### src/rtl/glitch_scheduler.sv
// Fault-injection sequencer: after arming, waits a programmed delay from a synchronised
// trigger edge, then emits a train of glitch-request pulses with programmable width and gap.
module glitch_scheduler #(
  parameter int unsigned CNT_W = 16,
  parameter int unsigned NUM_W = 8
) (
  input  logic             clk,
  input  logic             rst,
  input  logic             arm,
  input  logic             abort,
  input  logic             trig_in,
  input  logic [CNT_W-1:0] cfg_delay,
  input  logic [CNT_W-1:0] cfg_width,
  input  logic [CNT_W-1:0] cfg_gap,
  input  logic [NUM_W-1:0] cfg_count,
  output logic             glitch_o,
  output logic             armed_o,
  output logic             busy_o,
  output logic             done_o,
  output logic [NUM_W-1:0] pulse_idx_o
);

  localparam logic [CNT_W-1:0] CntOne = CNT_W'(1);
  localparam logic [NUM_W-1:0] NumOne = NUM_W'(1);

  typedef enum logic [2:0] {StIdle, StArmed, StDelay, StFire, StGap} state_e;

  state_e           state_q, state_d;
  logic [CNT_W-1:0] cnt_q, cnt_d;
  logic [NUM_W-1:0] idx_q, idx_d;
  logic [CNT_W-1:0] delay_q, delay_d, width_q, width_d, gap_q, gap_d;
  logic [NUM_W-1:0] count_q, count_d;
  logic             s1_q, s2_q, s3_q;
  logic             glitch_q, glitch_d, armed_q, armed_d, busy_q, busy_d, done_q, done_d;
  logic             rise;

  assign rise = s2_q & ~s3_q;

  always_comb begin
    state_d = state_q;
    cnt_d   = cnt_q;
    idx_d   = idx_q;
    delay_d = delay_q;
    width_d = width_q;
    gap_d   = gap_q;
    count_d = count_q;
    done_d  = 1'b0;

    unique case (state_q)
      StIdle: begin
        idx_d = '0;
        if (arm) begin
          state_d = StArmed;
          delay_d = cfg_delay;
          width_d = (cfg_width == '0) ? CntOne : cfg_width;
          gap_d   = (cfg_gap == '0) ? CntOne : cfg_gap;
          count_d = (cfg_count == '0) ? NumOne : cfg_count;
        end
      end
      StArmed: begin
        if (rise) begin
          if (delay_q == '0) begin
            state_d = StFire;
            cnt_d   = width_q;
            idx_d   = idx_q + NumOne;
          end else begin
            state_d = StDelay;
            cnt_d   = delay_q;
          end
        end
      end
      StDelay, StGap: begin
        if (cnt_q == CntOne) begin
          state_d = StFire;
          cnt_d   = width_q;
          idx_d   = idx_q + NumOne;
        end else begin
          cnt_d = cnt_q - CntOne;
        end
      end
      StFire: begin
        if (cnt_q == CntOne) begin
          if (idx_q == count_q) begin
            state_d = StIdle;
            cnt_d   = '0;
            done_d  = 1'b1;
          end else begin
            state_d = StGap;
            cnt_d   = gap_q;
          end
        end else begin
          cnt_d = cnt_q - CntOne;
        end
      end
      default: state_d = StIdle;
    endcase

    // Abort wins over everything; in IDLE it also blocks a coincident arm and config capture.
    if (abort) begin
      state_d = StIdle;
      cnt_d   = '0;
      idx_d   = '0;
      done_d  = 1'b0;
      delay_d = delay_q;
      width_d = width_q;
      gap_d   = gap_q;
      count_d = count_q;
    end

    glitch_d = (state_d == StFire);
    armed_d  = (state_d == StArmed);
    busy_d   = (state_d == StDelay) || (state_d == StFire) || (state_d == StGap);
  end

  always_ff @(posedge clk or negedge rst) begin
    if (!rst) begin
      state_q  <= StIdle;
      cnt_q    <= '0;
      idx_q    <= '0;
      delay_q  <= '0;
      width_q  <= '0;
      gap_q    <= '0;
      count_q  <= '0;
      s1_q     <= 1'b0;
      s2_q     <= 1'b0;
      s3_q     <= 1'b0;
      glitch_q <= 1'b0;
      armed_q  <= 1'b0;
      busy_q   <= 1'b0;
      done_q   <= 1'b0;
    end else begin
      state_q  <= state_d;
      cnt_q    <= cnt_d;
      idx_q    <= idx_d;
      delay_q  <= delay_d;
      width_q  <= width_d;
      gap_q    <= gap_d;
      count_q  <= count_d;
      s1_q     <= trig_in;
      s2_q     <= s1_q;
      s3_q     <= s2_q;
      glitch_q <= glitch_d;
      armed_q  <= armed_d;
      busy_q   <= busy_d;
      done_q   <= done_d;
    end
  end

  assign glitch_o    = glitch_q;
  assign armed_o     = armed_q;
  assign busy_o      = busy_q;
  assign done_o      = done_q;
  assign pulse_idx_o = idx_q;

endmodule
### config.mk
export PLATFORM = asap7
export DESIGN_NAME = glitch_scheduler
export DESIGN_NICKNAME = d
export VERILOG_FILES = /design/src/rtl/glitch_scheduler.sv
export SDC_FILE = /design/constraint.sdc
export NUM_CORES = 1
export LEC_CHECK = 0
export BUFFER_PORTS_ARGS = -buffer_cell BUFx2_ASAP7_75t_R
export CORE_UTILIZATION = 28
export CORNER = TC
export CTS_BUF_LIST = BUFx16f_ASAP7_75t_R
export CTS_CLUSTER_DIAMETER = 15
export DETAILED_ROUTE_END_ITERATION = 8
export MAX_ROUTING_LAYER = M5
export SYNTH_ARGS = -nofsm -noshare
export SYNTH_HDL_FRONTEND = slang
export SYNTH_SLANG_ARGS = --single-unit
### constraint.sdc
# times in ps, capacitances in fF
create_clock -name clk -period 350 [get_ports clk]
set_input_delay 52.5 -clock clk [delete_from_list [all_inputs] [get_ports clk]]
set_output_delay 52.5 -clock clk [all_outputs]
set_load 1 [all_outputs]
==> metrics.md, run 1 <==
| Metric | Value |
|---|---|
| Category of the critical setup timing path | `reg -> reg` |
| Final Util | `35.1%` |
| Initial cell density of the core | `28.4%` |
| Final-report hold violation count | `0` |
| Adder-Cell Fraction of Synth Area | `0%` |
| Sinks on the clock net | `90` |
| Synthesis Warnings | `1` |
| Routed length on M2 | `730 um` |
| Site Rows | `59` |
| Summed instance area of the synthesized netlist | `72.5 sq um` |
| Reported leakage power | `61.3 nW` |
| Total power density per cell area | `10,500 nW/um^2` |
| Max_slew headroom | `47.6%` |
| XOR/XNOR Fraction of Synth Area | `5.09%` |
| Boundary pin count | `73` |
| Clock power frac | `34.5%` |
| Combinational family with the most area after synthesis | `compound AO/OA/AOI/OAI gates` |
| IO buf count | `72` |
| Final worst hold slack | `5.41 ps` |
| H-tree depth | `3` |
| Net switching fraction of the power | `32.6%` |
| Dominant synthesized flop cell | `DFFASRHQNx1` |
| Share of final-layout standard cells stronger than drive strength 1 | `30.2%` |
| Final net count | `716` |
| Average cell area after synthesis | `0.151 sq um` |
| Worst hold-check path type | `in -> reg` |
| Area of the die | `327 sq um` |
| Area share of and/or/nand/nor cells after synthesis | `20.8%` |
| Fraction of the cycle the final worst path needs | `95.7%` |
| TNS Setup | `0 ps` |
| Critical path data arrival time | `360 ps` |
| Combinational Power Share | `28.7%` |
| Detailed Route WL | `1720 um` |
| Area of the core | `255 sq um` |
| Area fraction in compound gates after synthesis | `22.6%` |
| Fraction of the yosys area taken by sequential cells | `47.0%` |
| GRT Resource Usage Total | `8.56%` |
| Aggregate global routing overflow | `0` |
| Cell chosen for the clock root | `BUFx16f` |
| Highest Clock Rate | `2.99 GHz` |
| Detail Placement HPWL | `1320 um` |
| Post-route antenna net violation count | `0` |
| Distinct cell type count after synthesis | `34` |
| Diode insertion count for antenna repair | `0` |
| First-pass GRT wire length | `2670 um` |
| Commonest cells post-synth | `DFFASRHQNx1, AO21x1, NOR2x1, INVx1, AND3x1` |
| Pint | `0.634 mW` |
| Clock Path Buffers | `2` |
| Number of max-cap violations | `0` |
| Routed wire per std cell | `2.21 um` |
| Setup repair after global routing missed its margin | `no` |
| Via count of the first global-routing pass | `4,850` |
| Number of synthesized register bits | `90` |
| Top-area cell type share of the netlist area | `47.0%` |
| Detailed-routed wire length on M4 | `111 um` |
| Largest voltage drop on the vdd net | `3.11 mV` |
| Setup crit end kind | `flop` |
| Residual DRC | `0` |
| Final instance count without filler cells | `778` |
| Vias post-DR | `5,234` |
| Data required time at the worst endpoint | `375 ps` |
| Average via count per standard cell | `6.73` |
| Maximum fanout count along the critical path | `11` |
| Setup clock skew after layout | `5.18 ps` |
| Part of the power in registers | `36.8%` |
| Fillcell total | `1,241` |
| Largest cells by area after synthesis | `DFFASRHQNx1, AO21x1, NOR2x1` |
| Number of detailed-routing iterations run before antenna repair | `4` |
| Setup violation total in the final timing report | `0` |
| Share of synthesized registers carrying an async set or reset | `100%` |
| Minimum clock period | `335 ps` |
| Top cell type by total area after synthesis | `DFFASRHQNx1` |
| Area occupied by multi-input gates | `35.2 sq um` |
| Clk slew on worst S/H paths | `13 ps` |
| Most common cell in the synthesized netlist | `DFFASRHQNx1` |
| Clk Latency, worst-skew pair | `50 ps` |
| Syn-to-layout area delta | `23.6%` |
| CP peak stage delay | `61 ps` |
| Run status | `completed` |
| Cell-by-cell listing of the critical path | `AND4x1 > AND5x2 > NAND2x2 > OR3x2 > OA211x2 > AOI221x1` |
| Net switching power of the design | `0.307 mW` |
| TritonCTS clock tree | `done` |
| Routed wl M3 | `822 um` |
| Slowest stage cell, crit path | `DFFASRHQNx1` |
| Chip Width | `18.1 um` |
| FF+latch area | `34.1 sq um` |
| Routability-driven placement congestion ratio | `0.606` |
| Pin slew with the least headroom to its limit | `168 ps` |
| Vertical die dimension | `18.1 um` |
| Num CTS Buffers | `9` |
| Number of instances in the placed design | `762` |
| Post-CTS setup buffer count | `0` |
| Max-slew violation total from the final report | `0` |
| Worst setup SP type | `flop` |
| Cell count after synthesis | `480` |
| Pin count of the biggest net entering global routing | `50` |
| DRT iter0 DRCs | `134` |
per-stage QoR:
stage          area [sq um]  total power [mW]  setup slack (ps)
6_report               89.6             0.941              15.2
4_1_cts                89.6             0.944              4.84
2_1_floorplan          76.4             0.560              21.8
3_5_place_dp           85.8             0.619              7.27
3_3_place_gp           85.8             0.619              11.0
5_1_grt                89.6             0.970              9.73
cell type report:
type                    instances  area share [%]
flip-flops and latches         90            38.1
repair buffers                100            8.80
clock buffers                   9            3.22
tie cells                      90            4.39
multi-input cells             334            39.2
clock inverters                 7           0.976
well taps                     118            3.84
inverters                      30            1.46
layer usage:
metal | GRT usage, % | up-vias | share of wire [%]
M4 | 1.23 | 55 | 6.4
M5 | 2.13 | 0 | 3.4
M6 | - | 0 | 0
M3 | 12.6 | 265 | 48
M7 | - | - | 0
M1 | - | 1968 | -
M2 | 16.2 | 2946 | 42
flip-flops by register name (all words and copies together) (netlist names):
name	flops
cnt_q	16
s2_q	1
gap_q	16
width_q	16
glitch_o	1
s1_q	1
delay_q	16
done_o	1
count_q	8
armed_o	1
state_q	3
pulse_idx_o	8
s3_q	1
busy_o	1
worst paths after layout:
kind / startpoint / end / slack [ps] / depth (start not counted)
max reg2reg: cnt_q[8] / cnt_q[5] / 15 / 6
min: trig_in / s1_q / 5 / 1
max in group asynchronous: rst / state_q[1] / 219 / 2
min reg2reg: s1_q / s2_q / 47 / 1
max: cnt_q[8] / cnt_q[5] / 15 / 6
min in group asynchronous: rst / delay_q[15] / 25 / 1
cell usage in the layout (no fill, tap or decap), types with 2 or more instances in the layout:
master / instances
AND2x2: 15
AOI221x1: 10
AND4x2: 3
INVx6: 2
DFFASRHQNx1: 90
OR5x1: 4
BUFx16f: 9
AO21x1: 75
AO221x1: 2
NOR2x1: 55
XNOR2x2: 6
OR2x2: 6
AND4x1: 10
OR3x1: 10
AND5x1: 3
AOI21x1: 11
XOR2x2: 17
INVx4: 2
OAI21x1: 8
INVx1: 31
AND3x1: 24
NAND2x1: 14
OR4x1: 15
OA22x2: 3
BUFx3: 27
AO32x1: 2
OAI22x1: 5
OA211x2: 18
OA21x2: 12
TIEHIx1: 90
BUFx2: 71
what timing repair did:
action                                  in CTS  in global routing
hold buffers                                 0                  0
endpoints found under the setup margin       0                  5
resized for setup                            0                  1
logic make-up (layout without fill, tap and decap cells):
group / after synthesis / in the layout
and+or+nand+nor: 162 / 162
AOI/OAI and AO/OA: 149 / 149
DFF: 90 / 90
buffers and inverters: 55 / 146
xor gates and xnor gates: 23 / 23
other: 1 / 90
power groups by stage:
stage | Sequential [mW] | Clock, mW | Combinational [mW]
2_1_floorplan | 0.340 | 0 | 0.221
3_3_place_gp | 0.352 | 0 | 0.268
3_5_place_dp | 0.351 | 0 | 0.268
4_1_cts | 0.347 | 0.328 | 0.269
5_1_grt | 0.350 | 0.337 | 0.283
6_report | 0.346 | 0.325 | 0.270
critical path, delay by kind of cell (launching register included):
kind	cells	cell delay (ps)
AND/OR/NAND/NOR	4	184
flip-flops	1	61
AO/OA/AOI/OAI	2	60
(Power assumes the default switching activity.)
==> inputs of run 2 (changes only) <==
--- a/config.mk
+++ b/config.mk
@@ -5,6 +5,7 @@
 export SDC_FILE = /design/constraint.sdc
 export NUM_CORES = 1
 export LEC_CHECK = 0
+export ABC_AREA = 1
 export BUFFER_PORTS_ARGS = -buffer_cell BUFx2_ASAP7_75t_R
 export CORE_UTILIZATION = 28
 export CORNER = TC
==> metrics.md, run 2 <==
| Metric | Value |
|---|---|
| Run status | `completed` |
| Top-area cell type share of the netlist area | `39.1% (-8.0 points)` |
| Number of instances in the placed design | `941 (+23%)` |
| Cell type with the highest occurrence count on the critical path | `NOR2x1` |
| # hold bufs at CTS | `0 (unchanged)` |
| Total power density per cell area | `10,000 nW/um^2 (-4.4%)` |
| Sinks on the clock net | `90 (unchanged)` |
| Fillcell total | `1,482 (+19%)` |
| Number of max-cap violations | `0 (unchanged)` |
| Reported leakage power | `71.7 nW (+17%)` |
| Fraction of the cycle the final worst path needs | `95.4% (-0.31 points)` |
| Distinct cell type count after synthesis | `36 (+5.9%)` |
| DRT iter0 DRCs | `113 (-16%)` |
| Area of the core | `309 sq um (+21%)` |
| Vias post-DR | `6,129 (+17%)` |
| Pin slew with the least headroom to its limit | `149 ps (-18.8 ps)` |
| Area of the die | `386 sq um (+18%)` |
| Diode insertion count for antenna repair | `0 (unchanged)` |
| Maximum fanout count along the critical path | `10 (-1)` |
| Setup slack of the worst register-to-register path | `16 ps (about the same)` |
| Detail Placement HPWL | `1550 um (+18%)` |
| Top cell type by total area after synthesis | `DFFASRHQNx1` |
| Setup clock skew after layout | `6.28 ps (+1.10 ps)` |
| First-pass GRT wire length | `3010 um (+13%)` |
| Data required time at the worst endpoint | `380 ps (+5 ps)` |
| Critical path data arrival time | `364 ps (+4 ps)` |
| Final net count | `886 (+24%)` |
| Overall power | `1.05 mW (+12%)` |
| Fraction of the yosys area taken by sequential cells | `39.1% (-8.0 points)` |
| Launching instance or port of the critical path | `state_q[1]` |
| Highest Clock Rate | `3.00 GHz (+0.33%)` |
| Max-slew violation total from the final report | `0 (unchanged)` |
| Routability-driven placement congestion ratio | `0.609 (+0.53%)` |
| Average via count per standard cell | `6.38 (-5.1%)` |
| Residual DRC | `0 (unchanged)` |
| Detailed-routed wire length on M4 | `131 um (+18%)` |
| Syn-to-layout area delta | `19.9%` |
| Final instance count without filler cells | `960 (+23%)` |
| Post-route antenna net violation count | `0 (unchanged)` |
| Number of detailed-routing iterations run before antenna repair | `4 (unchanged)` |
| Setup repair after global routing missed its margin | `no` |
| Final Util | `33.9% (-1.2 points)` |
| Clk Latency, worst-skew pair | `51 ps (about the same)` |
| IO buf count | `72 (unchanged)` |
| Largest cells by area after synthesis | `DFFASRHQNx1, NOR2x1, NAND2x1` |
| Clk slew on worst S/H paths | `12 ps (about the same)` |
| Aggregate global routing overflow | `0 (unchanged)` |
| Average cell area after synthesis | `0.136 sq um (-10%)` |
| Worst setup SP type | `flop` |
| Routed length on M2 | `792 um (+8.5%)` |
| Final-report hold violation count | `0 (unchanged)` |
| Worst hold-check path type | `in -> reg` |
| TritonCTS clock tree | `done` |
| Minimum clock period | `334 ps (-1.10 ps)` |
| Site Rows | `65 (+10%)` |
| H-tree depth | `3 (unchanged)` |
| Category of the critical setup timing path | `reg -> reg` |
| Max_slew headroom | `53.5% (+5.9 points)` |
| Pin count of the biggest net entering global routing | `75 (+50%)` |
| TNS Setup | `0 ps (unchanged)` |
| Via count of the first global-routing pass | `5,786 (+19%)` |
| Cell-by-cell listing of the critical path | `NAND2x1 > NOR2x1 > NOR2x2 > AO21x2 > NAND3x2 > NAND2x2 > BUFx3 > AOI21x1 > NOR2x1` |
| Slowest stage cell, crit path | `DFFASRHQNx1` |
| Start point of the worst min-delay path | `trig_in` |
| Clock Path Buffers | `2 (unchanged)` |
| Top library cells by usage in the layout, fill and taps aside | `NOR2x1, DFFASRHQNx1, TIEHIx1` |
| Dominant synthesized flop cell | `DFFASRHQNx1` |
| Boundary pin count | `73 (unchanged)` |
| Commonest cells post-synth | `NOR2x1, DFFASRHQNx1, NAND2x1, AO21x1, INVx1` |
| Summed instance area of the synthesized netlist | `87.3 sq um (+20%)` |
| Most common cell in the synthesized netlist | `NOR2x1` |
| FF-to-FF Start | `state_q[1]` |
| Vertical die dimension | `19.7 um (+8.6%)` |
| Routed wl M3 | `945 um (+15%)` |
| Setup violation total in the final timing report | `0 (unchanged)` |
| Routed wire per std cell | `2.02 um (-9.0%)` |
| Chip Width | `19.7 um (+8.6%)` |
| Num CTS Buffers | `9 (unchanged)` |
| GRT Resource Usage Total | `8.14% (-0.42 points)` |
| Share of synthesized registers carrying an async set or reset | `100% (unchanged)` |
| Cell count after synthesis | `644 (+34%)` |
| Cell chosen for the clock root | `BUFx16f` |
| CP peak stage delay | `77 ps (+16 ps)` |
| Share of final-layout standard cells stronger than drive strength 1 | `23.3% (-6.9 points)` |
| Most common cell after layout, fill and taps aside | `NOR2x1` |
| Initial cell density of the core | `28.3% (-0.14 points)` |
| Largest voltage drop on the vdd net | `3.36 mV (+8.1%)` |
| Setup crit end kind | `flop` |
| Synthesis Warnings | `1 (unchanged)` |
| Number of synthesized register bits | `90 (unchanged)` |
| Detailed Route WL | `1940 um (+12%)` |
-- run 2: repair_timing --
action                                  CTS  global route
resized for setup                         0             0
setup buffers                             0             3
endpoints found under the setup margin    0             1
-- run 2: kinds of logic (layout without fill, tap and decap cells) --
family	Yosys count	count (layout)	synth area share [%]
other cells	1	90	0.0501
fa+ha+maj	1	1	0.150
compound gates	156	156	18.6
flops	90	90	39.1
xor+xnor	21	21	3.86
buf+inv	100	197	6.43
simple gates	275	275	31.8
-- run 2: area by class of cell --
type                            count  area (sq um)  area share [%]
Multi-Input combinational cell    453          47.5            45.4
Sequential cell                    90          34.1            32.6
Timing Repair Buffer              106          8.47            8.09
Tie cell                           90          3.94            3.76
Tap cell                          130          3.79            3.62
Inverter                           75          3.43            3.27
Clock buffer                        9          2.89            2.76
Clock inverter                      7         0.554           0.529
-- run 2: worst max-delay path, delay by kind of cell (launching register included) --
kind	cells	cell delay [ps]
AO/OA/AOI/OAI	2	40
flip-flops	1	77
AND/OR/NAND/NOR	6	157
buffers and inverters	1	35
-- run 2: power breakdown --
part | leakage, nW | switching (mW) | internal, mW | total (mW)
Sequential | 14.6 | 0.0500 | 0.298 | 0.348
Clock | 5.22 | 0.133 | 0.185 | 0.317
Combinational | 51.9 | 0.225 | 0.161 | 0.386
-- run 2: worst paths after layout --
check | end | depth (start not counted)
max | pulse_idx_o[6] | 9
min | s1_q | 1
max reg2reg | pulse_idx_o[6] | 9
min reg2reg | s2_q | 1
max in group asynchronous | width_q[6] | 2
min in group asynchronous | count_q[0] | 1
-- run 2: layer usage --
metal,vias to the layer above,GRT usage [%],part of all wire (%)
M1,2351,-,-
M2,3441,14.5,41
M3,280,12.6,49
M4,57,1.53,6.8
M5,0,1.79,3.4
M6,0,-,0
M7,-,-,0
-- run 2: per-stage QoR --
stage / hold slack [ps] / setup WS [ps] / instance area (sq um)
after global routing: 0.897 / 3.16 / 105
after floorplan: 31.3 / 34.2 / 91.2
after global placement: 46.8 / 22.3 / 101
after CTS: 2.51 / 14.1 / 104
final: 3.33 / 16.3 / 105
after detailed placement: 47.8 / 14.8 / 101
==> inputs of run 3 (changes only) <==
--- a/config.mk
+++ b/config.mk
@@ -7,12 +7,15 @@
 export LEC_CHECK = 0
 export ABC_AREA = 1
 export BUFFER_PORTS_ARGS = -buffer_cell BUFx2_ASAP7_75t_R
+export CELL_PAD_IN_SITES_DETAIL_PLACEMENT = 1
+export CELL_PAD_IN_SITES_GLOBAL_PLACEMENT = 2
 export CORE_UTILIZATION = 28
 export CORNER = TC
 export CTS_BUF_LIST = BUFx16f_ASAP7_75t_R
 export CTS_CLUSTER_DIAMETER = 15
 export DETAILED_ROUTE_END_ITERATION = 8
 export MAX_ROUTING_LAYER = M5
+export PLACE_DENSITY_LB_ADDON = 0.1
 export SYNTH_ARGS = -nofsm -noshare
 export SYNTH_HDL_FRONTEND = slang
 export SYNTH_SLANG_ARGS = --single-unit
==> metrics.md, run 3 (synthesis gave the netlist of run 2 again) <==
| Metric | Value |
|---|---|
| Worst path setup slack after routing | `22.0 ps (+5.76 ps)` |
| Pin count of the biggest net entering global routing | `39 (-48%)` |
| Clk Latency, worst-skew pair | `52 ps (about the same)` |
| Data required time at the worst endpoint | `380 ps (about the same)` |
| Total power density per cell area | `10,100 nW/um^2 (+0.75%)` |
| Average via count per standard cell | `6.33 (-0.83%)` |
| Boundary pin count | `73 (unchanged)` |
| Syn-to-layout area delta | `20.0% (about the same)` |
| Cell-by-cell listing of the critical path | `NAND2x1 > NOR2x1 > NOR2x2 > AO21x2 > NAND3x2 > NAND2x2 > BUFx3 > NAND2x2 > OAI21x1` |
| Maximum fanout count along the critical path | `9 (-1)` |
| Net switching fraction of the power | `39.2% (+0.41 points)` |
| Area of the die | `386 sq um (unchanged)` |
| Pin slew with the least headroom to its limit | `141 ps (-7.90 ps)` |
| Aggregate global routing overflow | `0 (unchanged)` |
| Detail Placement HPWL | `1830 um (+18%)` |
| Number of max-cap violations | `0 (unchanged)` |
| Net switching power of the design | `0.415 mW (+1.9%)` |
| Detailed Route WL | `2280 um (+18%)` |
| Chip Width | `19.7 um (unchanged)` |
| Part of the power in registers | `33.0% (about the same)` |
| TritonCTS clock tree | `done` |
| Minimum clock period | `328 ps (-5.76 ps)` |
| Vertical die dimension | `19.7 um (unchanged)` |
| Routed length on M2 | `1030 um (+30%)` |
| Clock power frac | `29.8% (-0.4 points)` |
| Final Cell Area | `105 sq um (about the same)` |
| Clock Path Buffers | `2 (unchanged)` |
| Vias post-DR | `6,097 (-0.52%)` |
| Final net count | `889 (+0.34%)` |
| Cell type with the highest occurrence count on the critical path | `NAND2x2` |
| Pint | `0.644 mW (+0.12%)` |
| Largest voltage drop on the vdd net | `3.42 mV (+1.8%)` |
| Worst setup SP type | `flop` |
| CP peak stage delay | `73 ps (-4 ps)` |
| Diode insertion count for antenna repair | `0 (unchanged)` |
| Cell class contributing the biggest share of worst-path delay | `simple AND/OR/NAND/NOR gates` |
| Setup clock skew after layout | `5.82 ps (-0.459 ps)` |
| TNS Setup | `0 ps (unchanged)` |
| H-tree depth | `3 (unchanged)` |
| Category of the critical setup timing path | `reg -> reg` |
| Setup violation total in the final timing report | `0 (unchanged)` |
| Num CTS Buffers | `9 (unchanged)` |
| Worst path bufs/invs | `1 (unchanged)` |
| Site Rows | `65 (unchanged)` |
| Routed wire per std cell | `2.37 um (+18%)` |
| Sinks on the clock net | `90 (unchanged)` |
| Routability-driven placement congestion ratio | `0.657 (+7.9%)` |
| Clk slew on worst S/H paths | `12 ps (about the same)` |
| Post-route antenna net violation count | `0 (unchanged)` |
| Final-report hold violation count | `0 (unchanged)` |
| Post-DP Area | `101 sq um (+0.32%)` |
| GRT Resource Usage Total | `9.61% (+1.5 points)` |
| Launching instance or port of the critical path | `state_q[0]` |
| Cell chosen for the clock root | `BUFx16f` |
| Reported leakage power | `71.3 nW (-0.50%)` |
| Share of final-layout standard cells stronger than drive strength 1 | `23.3% (+0.036 points)` |
| Area of the core | `309 sq um (unchanged)` |
| Fraction of the cycle the final worst path needs | `93.7% (-1.6 points)` |
| Initial cell density of the core | `28.3% (unchanged)` |
| FF-to-FF Start | `state_q[0]` |
| Number of detailed-routing iterations run before antenna repair | `4 (unchanged)` |
| Top library cells by usage in the layout, fill and taps aside | `NOR2x1, DFFASRHQNx1, TIEHIx1` |
| Routed wl M3 | `1110 um (+17%)` |
| Max_slew headroom | `56.0% (+2.5 points)` |
| Overall power | `1.06 mW (+0.79%)` |
| Residual DRC | `0 (unchanged)` |
| Max-slew violation total from the final report | `0 (unchanged)` |
| Most common cell after layout, fill and taps aside | `NOR2x1` |
| Setup slack after placement | `18.7 ps (+3.86 ps)` |
| Setup crit end kind | `flop` |
| Detailed-routed wire length on M4 | `82 um (-37%)` |
| Setup repair after global routing missed its margin | `no` |
| Via count of the first global-routing pass | `6,121 (+5.8%)` |
| Post-CTS setup buffer count | `0 (unchanged)` |
| Slowest stage cell, crit path | `DFFASRHQNx1` |
| Critical path data arrival time | `358 ps (-6 ps)` |
| Highest Clock Rate | `3.05 GHz (+1.8%)` |
| Worst hold-check path type | `in -> async` |
| First-pass GRT wire length | `3440 um (+14%)` |
| IO buf count | `72 (unchanged)` |
| Run status | `completed` |
| DRT iter0 DRCs | `154 (+36%)` |
| Combinational Power Share | `37.2% (+0.5 points)` |
## run 3: power groups by stage
stage,clock network (mW),logic [mW],registers (mW)
2_1_floorplan,0,0.319,0.346
3_3_place_gp,0,0.395,0.354
3_5_place_dp,0,0.397,0.354
4_1_cts,0.322,0.398,0.350
5_1_grt,0.332,0.416,0.354
6_report,0.316,0.394,0.349
## run 3: stage by stage
stage	utilization (%)	instances	hold WS, ps
finish	33.9	963	15.5
global route	33.9	963	19.2
CTS	33.9	963	13.7
detailed placement	32.8	946	48.6
global placement	32.8	946	48.1
floorplan	-	733	31.3
## run 3: worst paths after layout
path / to / depth (start not counted) / slack [ps]
min in group clk: s1_q / 2 / 21
min reg2reg: s2_q / 1 / 47
max in group asynchronous: width_q[12] / 2 / 232
max reg2reg: pulse_idx_o[2] / 9 / 22
min: cnt_q[13] / 1 / 15
max: pulse_idx_o[2] / 9 / 22
## run 3: timing repair
action | 4_1_cts | 5_1_grt
endpoints found under the hold margin | 1 | 0
hold buffers | 1 | 0
gates resized for setup | 0 | 0
## run 3: layout make-up
cell class / count / area (sq um)
Fill cell: 1772 / 204
Multi-Input combinational cell: 453 / 47.5
Sequential cell: 90 / 34.1
Timing Repair Buffer: 109 / 8.60
Tie cell: 90 / 3.94
Tap cell: 130 / 3.79
Inverter: 75 / 3.43
Clock buffer: 9 / 2.89
Clock inverter: 7 / 0.467
## run 3: per-layer routing
layer	GRT usage, %	part of all wire (%)
M2	17.9	45
M3	14.8	49
M4	1.47	3.6
M5	1.77	2.5
M6	-	0
M7	-	0
